[src/rtl/rv32i_types.sv]
// Shared RV32I type and constant definitions.
// Used by the fetch stage and its PC register.
package rv32i_types;

    typedef enum logic [1:0] {
        IDLE,
        REQ,
        DONE
    } fetch_state_t;

    localparam logic [31:0] RV32I_RESET_PC = 32'h0000_0060;
    localparam logic [31:0] INSTR_BYTES    = 32'd4;

    function automatic logic addr_aligned(input logic [31:0] addr);
        return addr[1:0] == 2'b00;
    endfunction

endpackage

[src/rtl/fetch_pc_reg.sv]
// Program counter with immediate, deferred and sequential update paths.
// Redirects arriving mid-fetch are parked until the fetch completes.
module fetch_pc_reg
    import rv32i_types::*;
#(
    parameter logic [31:0] RESET_PC = RV32I_RESET_PC
) (
    input  logic        clk,
    input  logic        rst_n,
    input  logic        pc_load,
    input  logic [31:0] pc_target,
    input  logic        in_idle,
    input  logic        advance,
    output logic [31:0] pc_out
);

    logic [31:0] pc_q;
    logic [31:0] pc_d;
    logic [31:0] pend_q;
    logic [31:0] pend_d;
    logic        pend_vld_q;
    logic        pend_vld_d;
    logic        ld_ok;

    assign ld_ok  = pc_load && addr_aligned(pc_target);
    assign pc_out = pc_q;

    always_comb begin
        pc_d       = pc_q;
        pend_d     = pend_q;
        pend_vld_d = pend_vld_q;
        if (pc_load && !ld_ok) begin
            pend_vld_d = 1'b0;
        end else if (ld_ok && in_idle) begin
            pc_d = pc_target;
        end else if (ld_ok) begin
            pend_d     = pc_target;
            pend_vld_d = 1'b1;
        end
        // Completion consumes whichever target is newest, including one this cycle
        if (advance) begin
            pc_d       = pend_vld_d ? pend_d : pc_q + INSTR_BYTES;
            pend_vld_d = 1'b0;
        end
    end

    always_ff @(posedge clk or negedge rst_n) begin
        if (!rst_n) begin
            pc_q       <= RESET_PC;
            pend_q     <= '0;
            pend_vld_q <= 1'b0;
        end else begin
            pc_q       <= pc_d;
            pend_q     <= pend_d;
            pend_vld_q <= pend_vld_d;
        end
    end

endmodule

[src/rtl/fetch_unit.sv]
// Instruction fetch stage: memory read handshake, timeout, IR load pulse.
// The PC and redirect bookkeeping live in fetch_pc_reg.
module fetch_unit
    import rv32i_types::*;
#(
    parameter logic [31:0] RESET_PC       = RV32I_RESET_PC,
    parameter int          TIMEOUT_CYCLES = 64
) (
    input  logic        clk,
    input  logic        rst_n,
    input  logic        fetch_req,
    input  logic        pc_load,
    input  logic [31:0] pc_target,
    input  logic [31:0] mem_rdata,
    input  logic        mem_resp,
    output logic        mem_read,
    output logic [31:0] mem_address,
    output logic        ir_load,
    output logic [31:0] ir_data,
    output logic        fetch_done,
    output logic [31:0] pc_out,
    output logic        misaligned_fault,
    output logic        timeout_fault
);

    localparam logic [7:0] CNT_LAST = 8'(TIMEOUT_CYCLES - 1);

    fetch_state_t state;
    fetch_state_t state_n;
    logic [7:0]   wait_cnt;
    logic         start;
    logic         to_hit;

    fetch_pc_reg #(
        .RESET_PC(RESET_PC)
    ) u_pc (
        .clk      (clk),
        .rst_n    (rst_n),
        .pc_load  (pc_load),
        .pc_target(pc_target),
        .in_idle  (state == IDLE),
        .advance  (state == DONE),
        .pc_out   (pc_out)
    );

    assign mem_address = pc_out;

    // A misaligned redirect in the request cycle also blocks the fetch
    assign start = fetch_req && !misaligned_fault
                && !(pc_load && !addr_aligned(pc_target));

    always_comb begin
        state_n = state;
        to_hit  = 1'b0;
        unique case (state)
            IDLE: if (start) state_n = REQ;
            REQ: begin
                if (mem_resp) begin
                    state_n = DONE;
                end else if (wait_cnt == CNT_LAST) begin
                    state_n = IDLE;
                    to_hit  = 1'b1;
                end
            end
            DONE:    state_n = IDLE;
            default: state_n = IDLE;
        endcase
    end

    always_ff @(posedge clk or negedge rst_n) begin
        if (!rst_n) begin
            state            <= IDLE;
            wait_cnt         <= '0;
            mem_read         <= 1'b0;
            ir_load          <= 1'b0;
            fetch_done       <= 1'b0;
            timeout_fault    <= 1'b0;
            misaligned_fault <= 1'b0;
            ir_data          <= '0;
        end else begin
            state         <= state_n;
            wait_cnt      <= (state == REQ) ? wait_cnt + 8'd1 : 8'd0;
            mem_read      <= (state_n == REQ);
            ir_load       <= (state_n == DONE);
            fetch_done    <= (state_n == DONE);
            timeout_fault <= to_hit;
            if (state == REQ && mem_resp) ir_data <= mem_rdata;
            if (pc_load) misaligned_fault <= !addr_aligned(pc_target);
        end
    end

endmodule
[config.mk]
export PLATFORM = asap7
export DESIGN_NAME = fetch_unit
export DESIGN_NICKNAME = d
export VERILOG_FILES = /design/src/rtl/rv32i_types.sv /design/src/rtl/fetch_pc_reg.sv /design/src/rtl/fetch_unit.sv
export SDC_FILE = /design/constraint.sdc
export NUM_CORES = 1
export LEC_CHECK = 0
export BUFFER_PORTS_ARGS = -buffer_cell BUFx2_ASAP7_75t_R
export CORE_AREA = 1.5 1.5 15.1 15.3
export CORNER = WC
export CTS_CLUSTER_DIAMETER = 15
export DETAILED_ROUTE_END_ITERATION = 8
export DIE_AREA = 0 0 16.6 16.8
export GPL_ROUTABILITY_DRIVEN = 0
export GPL_TIMING_DRIVEN = 0
export PLACE_DENSITY = 0.74
export SKIP_LAST_GASP = 1
export SYNTH_ARGS = -nofsm -noshare
export SYNTH_HDL_FRONTEND = slang
export SYNTH_HIERARCHICAL = 1
export SYNTH_MINIMUM_KEEP_SIZE = 0
export SYNTH_SLANG_ARGS = --single-unit
[constraint.sdc]
# times in ps, capacitances in fF
create_clock -name clk -period 1630 [get_ports clk]
set_input_delay 163 -clock clk [delete_from_list [all_inputs] [get_ports clk]]
set_output_delay 163 -clock clk [all_outputs]
set_load 5 [all_outputs]
### Word-level counts from Yosys, hierarchy flattened

Index checks and enable logic that the tools add are counted.

| word-level totals | value |
|---|---|
| input port bits | 69 |
| bits in registers | 111 |
| output and inout port bits | 101 |

| operators by class | value |
|---|---|
| reduce and logical (&&, ||, !) cells | 15 |
| $add $sub $neg | 2 |
| mux-type cells | 19 |
| equal/unequal tests | 6 |

Operators with widths:

| cell | number |
|---|---|
| 32-bit two-way mux | 7 |
| 32-bit by 3-bit adder with 32-bit output, second input constant | 1 |
| 8-bit by 1-bit adder with 8-bit output, second input constant | 1 |
| 8-bit by 6-bit equality test with 1-bit output, second input constant | 1 |
| 8-bit two-way mux | 1 |
| 1-bit logical AND | 7 |
| 1-bit two-way mux | 7 |
| 2-bit two-way mux | 3 |
| 2-bit by 1-bit equality test with 1-bit output, second input constant | 2 |
| 2-bit equality test, second input constant | 2 |
| 1-bit zero test | 4 |
| 2-bit zero test | 2 |
| 2-bit case mux with 2 select lines | 1 |
| 2-bit by 1-bit inequality test with 1-bit output, second input constant | 1 |
| 2-bit AND reduction | 1 |
| 2-bit nonzero test | 1 |

### Depth between registers and ports, before layout

Gate-level depths: netlist of the first run.

| depth | value |
|---|---|
| depth after elaboration | 8 |
| gate-level depth with buffers | 11 |

### Modules after synthesis

The synthesis of the first run kept the hierarchy.

Modules (own cells, without submodules):

| module | area each (um^2) | instances | cells an instance |
|---|---|---|---|
| fetch_pc_reg | 57.299 | 1 | 412 |
| fetch_unit | 31.507 | 1 | 231 |

### Worst setup path before layout of the first run

Ideal clock, no wire load.

| timing | value |
|---|---|
| path kind | input to register |
| start | in pc_target[1] |
| end | reg u_pc.pc_q[30], in the netlist u_pc/pc_out[30] |
| stages | 9 |
| required time | 1590.5 ps |
| setup slack | 1083.1 ps |
| data arrival time | 507.4 ps |
| path buffers | 3 |
| cell sequence | OR2x2 -> BUFx2 -> NAND2x1 -> AND3x1 -> BUFx2 -> BUFx4 -> AOI221x1 -> AO21x1 -> AOI22x1 |

| on the way | value |
|---|---|
| cells in the longest elaborated chain, start to end | 7 |

RTL lines:

| element | line | RTL |
|---|---|---|
| start: declaration | fetch_unit.sv:13 | `input logic [31:0] pc_target,` |
| 2-bit zero test * | rv32i_types.sv:15 | `return addr[1:0] == 2'b00;` |
| 1-bit logical AND * | fetch_pc_reg.sv:25 | `assign ld_ok = pc_load && addr_aligned(pc_target);` |
| 32-bit two-way mux (tied with other cells) | fetch_pc_reg.sv:36 | `end else if (ld_ok) begin` |
| 32-bit two-way mux (tied with other cells) | fetch_pc_reg.sv:34 | `end else if (ld_ok && in_idle) begin` |
| 32-bit two-way mux / 1-bit two-way mux (equally long branches) | fetch_pc_reg.sv:32 | `if (pc_load && !ld_ok) begin` |
| 32-bit two-way mux | fetch_pc_reg.sv:42 | `pc_d = pend_vld_d ? pend_d : pc_q + INSTR_BYTES;` |
| 32-bit two-way mux | fetch_pc_reg.sv:41 | `if (advance) begin` |
| end signal: assignment | fetch_pc_reg.sv:53 | `pc_q <= pc_d;` |
| end: declaration | fetch_pc_reg.sv:17 | `logic [31:0] pc_q;` |

Every way passes the cells marked *; elsewhere a longest branch is shown, timed or not.
A chain may end at the register's enable or synchronous reset.

### Final worst setup path of the first run

| timing | value |
|---|---|
| start | reg u_pc.pc_q[2], in the netlist u_pc/pc_out[2] |
| end | reg u_pc.pc_q[30], in the netlist u_pc/pc_out[30] |

| on the way | value |
|---|---|
| cells in the longest elaborated chain, start to end | 3 |

RTL lines:

| element | line |
|---|---|
| 32-bit by 3-bit adder with 32-bit output | fetch_pc_reg.sv:42 |
| 32-bit two-way mux | fetch_pc_reg.sv:42 |
| 32-bit two-way mux | fetch_pc_reg.sv:41 |

Every way passes these cells.

==> out/results.tsv, run 1 <==
stage	metric	value	unit
sta	Final min period	580	ps
sta	Final Skew	7.32	ps
cells_and_area	n_diodes	0	
worst_setup_path	kind of critical path	reg -> reg	
synthesis	Yosys reg bits	109	
routing	first drt pass iteration count	4	
synthesis	Syn Area/Cell	0.138	sq um
sta	Least-Margin Pin Slew	119	ps
routing	ANT nets after route	0	
worst_setup_path	Worst setup EP type	flip-flop	
sta	final setup violation count	0	
synthesis	synthesized netlist cell count	643	
global_route	number of global-route vias before repair	6444	
clocking	TritonCTS clock tree	done	
pwr	maximum VDD drop	0.000650	V
global_route	largest net degree at the start of global routing	49	
die	die width	16.6	um
sta	final worst path period share	0.356	
synthesis	Yosys cell types	39	
global_route	first-pass GRT wire length	3410	um
clocking	later-pin clock latency in the skew report	97	ps
synthesis	sequential area share after synthesis	0.465	
die	die area	279	sq um
cells_and_area	final net count	1001	
sta	RSZ-0062 raised after global routing	false	
clocking	Post-CTS Setup Bufs	0	
clocking	H-tree depth	3	
routing	Vias	7062	
die	starting density of the core	0.485	
global_route	grt M3 use	0.188	
synthesis	commonest register cell after synthesis	DFFASRHQNx1	
hold_path	Worst Hold Class	in -> async	
clocking	TritonCTS Buffers	9	
clocking	root buffer cell	BUFx4	
sta	endpoints failing hold	0	
clocking	CTS Sinks	109	
flow_run	max-cap viol count	0	
global_route	gr busiest metal	M2	
sta	max_slew headroom	0.629	
synthesis	cell taking the most area after synthesis	DFFASRHQNx1	
cells_and_area	proportion of layout cells with a drive suffix above 1	0.366	
global_route	GRT M2 Usage	0.205	
run_status	status	finished, final reports clean	
sta	Slew Limit Fails	0	
pwr	PnR Total Power	0.250	mW
worst_setup_path	CP max FO	10	
routing	DR iter-0 viols	166	
worst_setup_path	Reg2Reg Depth	7	
cells_and_area	P&R area growth vs syn	25.4	%
sta	fmax	1.72	GHz
die	number of I/O pins	170	
synthesis	Yosys Warn Count	33	
global_route	GR Util M4	0.0453	
die	die height	16.8	um
cells_and_area	most common cell after layout, fill and taps aside	BUFx2	
synthesis	share of the synthesized area in the top cell type	0.465	
clocking	Clock transition at path regs	46	ps
die	row count	50	
pwr	leakage dissipation	1070	nW
synthesis	Async SR Flop Fraction	1.00	
die	Core ar.	183	sq um
worst_setup_path	Worst Setup Start Kind	flip-flop	
cells_and_area	fillers	1050	
cells_and_area	most frequent cells in the layout	BUFx2, DFFASRHQNx1, TIEHIx1	
clocking	maximum clock insertion buffer count	2	
synthesis	ranking of synthesized cells by area	DFFASRHQNx1, AO21x1, BUFx2	
worst_setup_path	crit path DAT	645	ps
clocking	hold_buf cts	0	
sta	Sum Neg Setup Slack	0	ps
place	PortBufs	169	
synthesis	Post-Syn Area	88.8	sq um
routing	drt via density	6.82	
global_route	global route total overflow	0	
worst_setup_path	CP required	1695	ps
routing	Avg WL per Cell	2.16	um
global_route	Global Route Usage Sum	0.0950	
routing	DR DRC count	0	
routing	Routed WL	2240	um
pwr	pwr dens	2250	nW/um^2
clocking	CTS resizes	0	
place	placed wire-length estimate	1710	um
==> report_power, final <==
group	switching, mW	internal [mW]	leakage (nW)	total [mW]
Clock	0.0191	0.0155	30.9	0.0347
Combinational	0.0710	0.0478	776	0.120
Sequential	0.0130	0.0829	261	0.0961
==> flip-flops by register name, indices dropped and copies added (netlist names) <==
name / flops
u_pc/pend_vld_q: 1
u_pc/pend_q: 32
state: 1
u_pc/pc_out: 32
wait_cnt: 8
timeout_fault: 1
ir_data: 32
fetch_done: 1
misaligned_fault: 1
==> through the flow <==
step / std cells / setup WS, ps / utilization / instance area, sq um / hold WS, ps
after floorplan: 750 / 1083 / - / 93.5 / 77.6
after global placement: 1019 / 992 / 0.594 / 109 / 79.3
after detailed placement: 1021 / 993 / 0.599 / 110 / 80.1
after CTS: 1035 / 1050 / 0.609 / 111 / 56.9
after global routing: 1035 / 1034 / 0.609 / 111 / 51.4
final: 1035 / 1050 / 0.609 / 111 / 57.8
==> critical path: stages, from the launching register on <==
cell,delay [ps]
DFFASRHQNx1,127
OR5x2,103
OR4x2,83
BUFx6f,41
OR3x2,71
OR4x1,63
AO21x1,35
AOI22x1,21
==> worst paths after layout <==
path,start,endpoint,slack (ps)
max,u_pc/pc_out[2],u_pc/pc_out[30],1050
min,rst_n,u_pc/pc_out[15],58
max reg2reg,u_pc/pc_out[2],u_pc/pc_out[30],1050
min in group clk,u_pc/pend_q[3],u_pc/pend_q[3],80
max in group asynchronous,rst_n,u_pc/pc_out[6],1451
min reg2reg,u_pc/pend_q[3],u_pc/pend_q[3],80
==> logic make-up after synthesis <==
| family | after synthesis | synth area share |
|---|---|---|
| and+or+nand+nor | 176 | 0.189 |
| buffers and inverters | 173 | 0.115 |
| DFF | 109 | 0.465 |
| other | 2 | 0.000985 |
| AOI/OAI and AO/OA | 181 | 0.226 |
| xor gates and xnor gates | 2 | 0.00361 |
==> synthesized netlist by cell type, drive strengths merged (2+ instances only) <==
cell	number
NOR3	4
AND3	18
OA21	35
TIEHI	2
AO21	67
INV	92
AND4	41
AOI21	19
OR5	2
OA211	8
AO22	8
OR4	18
NOR2	18
AOI211	2
AO221	13
DFFASRHQN	109
AOI22	9
BUF	81
AOI221	3
OR3	22
NAND2	32
XOR2	2
AO32	2
AND2	13
AO222	2
OR2	7
OAI21	11
==> area by class of cell <==
type,count,area [sq um],share of cell area
Sequential cell,109,41.3,0.371
Multi-Input combinational cell,359,37.2,0.334
Timing Repair Buffer,171,13.2,0.119
Buffer,81,6.17,0.0554
Tie cell,109,4.77,0.0428
Inverter,92,4.04,0.0363
Tap cell,100,2.92,0.0262
Clock buffer,14,1.75,0.0157
==> metal layers <==
metal | wire [um] | up-vias | part of all wire
M7 | 0 | - | 0
M6 | 0 | 0 | 0
M5 | 86 | 0 | 0.038
M4 | 315 | 83 | 0.14
M3 | 1040 | 535 | 0.46
M2 | 797 | 3797 | 0.36
M1 | - | 2647 | -
Power figures use the tool's default switching activity.
==> run 2: changes to the inputs <==
--- a/config.mk
+++ b/config.mk
@@ -13,7 +13,7 @@
 export DIE_AREA = 0 0 16.6 16.8
 export GPL_ROUTABILITY_DRIVEN = 0
 export GPL_TIMING_DRIVEN = 0
-export PLACE_DENSITY = 0.74
+export PLACE_DENSITY = 0.77
 export SKIP_LAST_GASP = 1
 export SYNTH_ARGS = -nofsm -noshare
 export SYNTH_HDL_FRONTEND = slang
==> constraint.sdc (replaced) <==
# times in ps, capacitances in fF
create_clock -name clk -period 510 [get_ports clk]
set_input_delay 51 -clock clk [delete_from_list [all_inputs] [get_ports clk]]
set_output_delay 51 -clock clk [all_outputs]
set_load 5 [all_outputs]
==> run 2 against run 1 <==
The flow now finishes with violations (setup timing). Clock skew fell by 0.12 ps. First-iteration DRC count rose by 20%. Register-to-register slack got worse by 1100 ps. Clock power rose to 3.3 times the previous value. Die area did not move.
==> out/results.tsv, run 2 (synthesis gave the netlist of run 1 again) <==
stage	metric	value	unit	change
run_status	status	complete, but fails checks		was finished, final reports clean
run_status	failing checks	setup timing		
clocking	root buffer cell	BUFx4		unchanged
routing	M3 wire len	1070	um	was 1040 um
place	Post-Place Cells	1021		unchanged
routing	ANT nets after route	0		unchanged
clocking	CTS Sinks	109		unchanged
clocking	later-pin clock latency in the skew report	98	ps	was 97 ps
routing	Vias	7543		was 7062
sta	Final min period	517	ps	was 580 ps
die	number of I/O pins	170		unchanged
cells_and_area	proportion of layout cells with a drive suffix above 1	0.414		was 0.366
routing	DR iter-0 viols	199		was 166
worst_setup_path	kind of critical path	reg -> reg		unchanged
worst_setup_path	Reg2Reg Depth	7		unchanged
clocking	maximum clock insertion buffer count	2		unchanged
cells_and_area	most frequent cells in the layout	BUFx2, DFFASRHQNx1, TIEHIx1		unchanged
global_route	global route total overflow	0		unchanged
cells_and_area	fillers	965		was 1050
cells_and_area	P&R area growth vs syn	32.3	%	was 25.4%
place	PortBufs	169		unchanged
cells_and_area	Final Core Density	0.642		was 0.609
sta	Least-Margin Pin Slew	208	ps	was 119 ps
routing	drt via density	6.83		was 6.82
place	placed wire-length estimate	1740	um	was 1710 um
die	die area	279	sq um	unchanged
sta	endpoints failing hold	0		unchanged
cells_and_area	final net count	1070		was 1001
global_route	number of global-route vias before repair	7041		was 6444
cells_and_area	n_diodes	0		unchanged
sta	Final Skew	7.20	ps	was 7.32 ps
routing	DR DRC count	0		unchanged
global_route	Global Route Usage Sum	0.0993		was 0.0950
pwr	PnR Total Power	0.814	mW	was 0.250 mW
clocking	TritonCTS Buffers	9		unchanged
global_route	first-pass GRT wire length	3620	um	was 3410 um
die	die height	16.8	um	unchanged
pwr	maximum VDD drop	0.00218	V	was 0.000650 V
worst_setup_path	r2r startpoint	u_pc/pc_out[6]		was u_pc/pc_out[2]
worst_setup_path	crit path DAT	584	ps	was 645 ps
sta	fmax	1.93	GHz	was 1.72 GHz
hold_path	hold path cells	3		
hold_path	Hold Crit Start	pc_target[12]		
cells_and_area	most common cell after layout, fill and taps aside	BUFx2		unchanged
worst_setup_path	r2r setup slk	-7	ps	was 1050 ps
routing	wire length on M4	349	um	was 315 um
routing	first drt pass iteration count	4		unchanged
die	starting density of the core	0.485		unchanged
die	row count	50		unchanged
routing	Avg WL per Cell	2.08	um	was 2.16 um
clocking	TritonCTS clock tree	done		unchanged
sta	RSZ-0062 raised after global routing	true		was false
die	Core ar.	183	sq um	unchanged
routing	Routed WL	2300	um	was 2240 um
clocking	H-tree depth	3		unchanged
worst_setup_path	CP required	577	ps	was 1695 ps
sta	Sum Neg Setup Slack	-7.73	ps	was 0 ps
sta	max_slew headroom	0.350		was 0.629
die	die width	16.6	um	unchanged
routing	DRT M2 WL	787	um	was 797 um
worst_setup_path	worst setup path startpoint	u_pc/pc_out[6]		was u_pc/pc_out[2]
worst_setup_path	Worst setup EP type	flip-flop		unchanged
sta	final worst slack	-7.01	ps	was 1050 ps
pwr	leakage dissipation	1170	nW	was 1070 nW
hold_path	Worst Hold Class	in -> reg		was in -> async
place	placed inst area	110	sq um	about the same
global_route	largest net degree at the start of global routing	46		was 49
sta	final setup violation count	2		was 0
sta	Slew Limit Fails	0		unchanged
worst_setup_path	Worst Setup Start Kind	flip-flop		unchanged
worst_setup_path	CP max FO	6		was 10
clocking	Clock transition at path regs	46	ps	about the same
cells_and_area	fin area	117	sq um	was 111 sq um
sta	final worst path period share	1.01		was 0.356
flow_run	max-cap viol count	0		unchanged
pwr	pwr dens	6930	nW/um^2	was 2250 nW/um^2
cells_and_area	Finished Layout Cells	1105		was 1035
## run 2: repair_timing
item | 4_1_cts | 5_1_grt
endpoints found under the hold margin | 80 | 0
setup buffers | 12 | 6
gates resized for setup | 23 | 4
pin swaps | 6 | 4
hold buffers | 52 | 0
endpoints found under the setup margin | 32 | 26
## run 2: per-layer routing
| metal | vias to the layer above | GRT usage |
|---|---|---|
| M7 | - | 0 |
| M6 | 0 | 0 |
| M5 | 2 | 0.0306 |
| M4 | 90 | 0.0406 |
| M3 | 655 | 0.195 |
| M2 | 4011 | 0.220 |
| M1 | 2785 | - |
## run 2: area by class of cell
cell class | instances | area [sq um] | share of cell area
clock inverters | 3 | 0.496 | 0.00422
multi-input cells | 359 | 37.5 | 0.319
well taps | 100 | 2.92 | 0.0248
flip-flops and latches | 109 | 41.3 | 0.352
repair buffers | 241 | 18.3 | 0.155
tie cells | 109 | 4.77 | 0.0406
clock buffers | 12 | 1.53 | 0.0130
plain buffers | 80 | 6.63 | 0.0565
inverters | 92 | 4.07 | 0.0346
## run 2: per-stage QoR
step | hold WS, ps | setup slack (ps)
2_1_floorplan | 8.16 | -29.0
3_3_place_gp | 81.5 | -60.4
3_5_place_dp | 73.4 | -58.8
4_1_cts | 1.50 | -13.0
5_1_grt | 1.57 | -17.6
6_report | 6.34 | -7.01
## run 2: final timing paths
kind,to
worst max-delay path,u_pc/pc_out[30]
worst min-delay path,u_pc/pend_q[12]
worst max register to register,u_pc/pc_out[30]
worst min register to register,u_pc/pend_q[3]
max in group asynchronous,u_pc/pc_out[6]
min in group asynchronous,u_pc/pend_q[9]
## run 2: critical path: stages (launching register included)
cell,delay [ps]
DFFASRHQNx1,105
OR5x2,90
OR4x2,71
BUFx6f,34
OR3x2,66
OR4x1,61
AO21x1,35
AOI22x1,22
## run 2: where the power goes
| group | switching, mW | leakage (nW) | internal [mW] | total (mW) |
|---|---|---|---|---|
| Sequential | 0.0385 | 261 | 0.265 | 0.304 |
| Clock | 0.0657 | 32.3 | 0.0472 | 0.113 |
| Combinational | 0.235 | 875 | 0.162 | 0.398 |
| Total | 0.339 | 1170 | 0.474 | 0.814 |
==> run 3: changes to the inputs <==
--- a/config.mk
+++ b/config.mk
@@ -13,7 +13,7 @@
 export DIE_AREA = 0 0 16.6 16.8
 export GPL_ROUTABILITY_DRIVEN = 0
 export GPL_TIMING_DRIVEN = 0
-export PLACE_DENSITY = 0.77
+export PLACE_DENSITY = 0.85
 export SKIP_LAST_GASP = 1
 export SYNTH_ARGS = -nofsm -noshare
 export SYNTH_HDL_FRONTEND = slang
==> run 3 against run 2 <==
The run still ends with setup timing unresolved. Sequential power barely moved. Flip-flop and latch count did not move. Global-route usage rose by 0.16 points. Via count rose by 1.3%. Die area did not move. Fmax fell by 1.3%.
==> out/results.tsv, run 3 (synthesis gave the netlist of run 1 again) <==
stage	metric	value	unit	change
run_status	status	complete, but fails checks		unchanged
run_status	failing checks	setup timing		unchanged
cells_and_area	P&R area growth vs syn	32.3	%	about the same
worst_setup_path	CP max-delay cell	DFFASRHQNx1		unchanged
sta	Final min period	524	ps	was 517 ps
global_route	largest net degree at the start of global routing	48		was 46
cells_and_area	proportion of layout cells with a drive suffix above 1	0.415		was 0.414
pwr	pwr dens	6870	nW/um^2	was 6930 nW/um^2
cells_and_area	fillers	930		was 965
cells_and_area	n_diodes	0		unchanged
routing	DR iter-0 viols	234		was 199
die	die area	279	sq um	unchanged
die	die width	16.6	um	unchanged
place	PortBufs	169		unchanged
routing	drt via density	6.90		was 6.83
routing	DRT M2 WL	779	um	was 787 um
worst_setup_path	worst setup path startpoint	u_pc/pc_out[2]		was u_pc/pc_out[6]
pwr	maximum VDD drop	0.00232	V	was 0.00218 V
worst_setup_path	CP required	577	ps	about the same
die	row count	50		unchanged
cells_and_area	most common cell after layout, fill and taps aside	BUFx2		unchanged
sta	Least-Margin Pin Slew	128	ps	was 208 ps
sta	Final Hold Slack	7.19	ps	was 6.34 ps
clocking	maximum clock insertion buffer count	2		unchanged
die	Core ar.	183	sq um	unchanged
sta	Slew Limit Fails	0		unchanged
global_route	Global Route Usage Sum	0.101		was 0.0993
global_route	global route total overflow	0		unchanged
worst_setup_path	Worst Setup Start Kind	flip-flop		unchanged
clocking	root buffer cell	BUFx4		unchanged
routing	ANT nets after route	0		unchanged
routing	wire length on M4	383	um	was 349 um
worst_setup_path	kind of critical path	reg -> reg		unchanged
place	placed wire-length estimate	1750	um	was 1740 um
sta	max_slew headroom	0.601		was 0.350
worst_setup_path	CP max stage delay	103	ps	was 105 ps
global_route	first-pass GRT wire length	3630	um	was 3620 um
sta	endpoints failing hold	0		unchanged
routing	first drt pass iteration count	4		unchanged
hold_path	Hold Crit Start	pc_target[8]		was pc_target[12]
sta	fmax	1.91	GHz	was 1.93 GHz
pwr	leakage dissipation	1170	nW	about the same
clocking	later-pin clock latency in the skew report	102	ps	was 98 ps
sta	final setup violation count	5		was 2
routing	M3 wire len	1130	um	was 1070 um
clocking	CTS Sinks	109		unchanged
sta	Final Skew	8.94	ps	was 7.20 ps
routing	Avg WL per Cell	2.16	um	was 2.08 um
routing	Vias	7642		was 7543
die	die height	16.8	um	unchanged
worst_setup_path	Worst setup EP type	flip-flop		unchanged
worst_setup_path	crit path cell chain	OR5x2, OR4x2, BUFx6f, OR3x2, OR4x1, AO21x1, AOI22x1		unchanged
cells_and_area	most frequent cells in the layout	BUFx2, DFFASRHQNx1, TIEHIx1		unchanged
die	starting density of the core	0.485		unchanged
sta	final worst slack	-13.6	ps	was -7.01 ps
routing	Routed WL	2390	um	was 2300 um
worst_setup_path	r2r startpoint	u_pc/pc_out[2]		was u_pc/pc_out[6]
clocking	H-tree depth	3		unchanged
clocking	TritonCTS clock tree	done		unchanged
pwr	PnR Total Power	0.807	mW	was 0.814 mW
cells_and_area	final net count	1071		was 1070
worst_setup_path	crit path DAT	591	ps	was 584 ps
global_route	number of global-route vias before repair	6985		was 7041
clocking	TritonCTS Buffers	9		unchanged
clocking	Clock transition at path regs	45	ps	was 46 ps
sta	final worst path period share	1.03		was 1.01
routing	DR DRC count	0		unchanged
flow_run	max-cap viol count	0		unchanged
worst_setup_path	CP max FO	6		unchanged
die	number of I/O pins	170		unchanged
hold_path	Worst Hold Class	in -> reg		unchanged
sta	RSZ-0062 raised after global routing	true		unchanged
==> run 3: area by class of cell <==
class,instances,area [sq um],area share
Sequential cell,109,41.3,0.352
Multi-Input combinational cell,359,37.5,0.319
Timing Repair Buffer,242,18.6,0.158
Buffer,80,6.69,0.0570
Tie cell,109,4.77,0.0406
Inverter,92,4.05,0.0345
Tap cell,100,2.92,0.0248
Clock buffer,13,1.41,0.0120
Clock inverter,3,0.233,0.00199
==> run 3: routing by layer <==
metal  part of all wire  vias to the layer above  track usage
M1                    -                     2788            -
M2                 0.33                     4042        0.216
M3                 0.47                      716        0.199
M4                 0.16                       94       0.0539
M5                0.040                        2       0.0254
M6                    0                        0            0
M7                    0                        -            0
==> run 3: per-stage QoR <==
step                utilization  cell area [sq um]  TNS, ps  cells  worst slack (ps)
global route              0.642                117    -87.5   1107             -19.3
CTS                       0.638                117    -27.3   1102             -10.4
floorplan                     -               93.5    -68.5    750             -29.0
finish                    0.642                117    -36.8   1107             -13.6
detailed placement        0.599                110     -937   1021             -67.3
global placement          0.594                109     -773   1019             -59.5
==> run 3: worst max-delay path, delay by kind of cell (launching register included) <==
family / cells / cell delay (ps)
AND/OR/NAND/NOR: 4 / 295
flip-flops: 1 / 103
AO/OA/AOI/OAI: 2 / 57
buffers and inverters: 1 / 34
==> run 3: final timing paths <==
path | endpoint | slack [ps] | cells after the start
min in group asynchronous | u_pc/pend_q[9] | 21 | 4
worst max-delay path | u_pc/pc_out[30] | -14 | 7
worst min register to register | u_pc/pend_q[24] | 82 | 1
max in group asynchronous | u_pc/pc_out[5] | 393 | 4
worst min-delay path | u_pc/pc_out[8] | 7 | 4
worst max register to register | u_pc/pc_out[30] | -14 | 7
==> run 3: timing repair <==
action / 4_1_cts / 5_1_grt
hold endpoints to repair: 70 / 0
setup buffers: 12 / 5
resized for setup: 22 / 5
pin swaps: 4 / 4
setup endpoints to repair: 32 / 27
hold buffers: 54 / 0
==> run 3: power breakdown <==
group / internal [mW] / switching (mW) / total, mW
clock network: 0.0404 / 0.0643 / 0.105
registers: 0.265 / 0.0398 / 0.305
logic: 0.161 / 0.236 / 0.397
total: 0.466 / 0.340 / 0.807
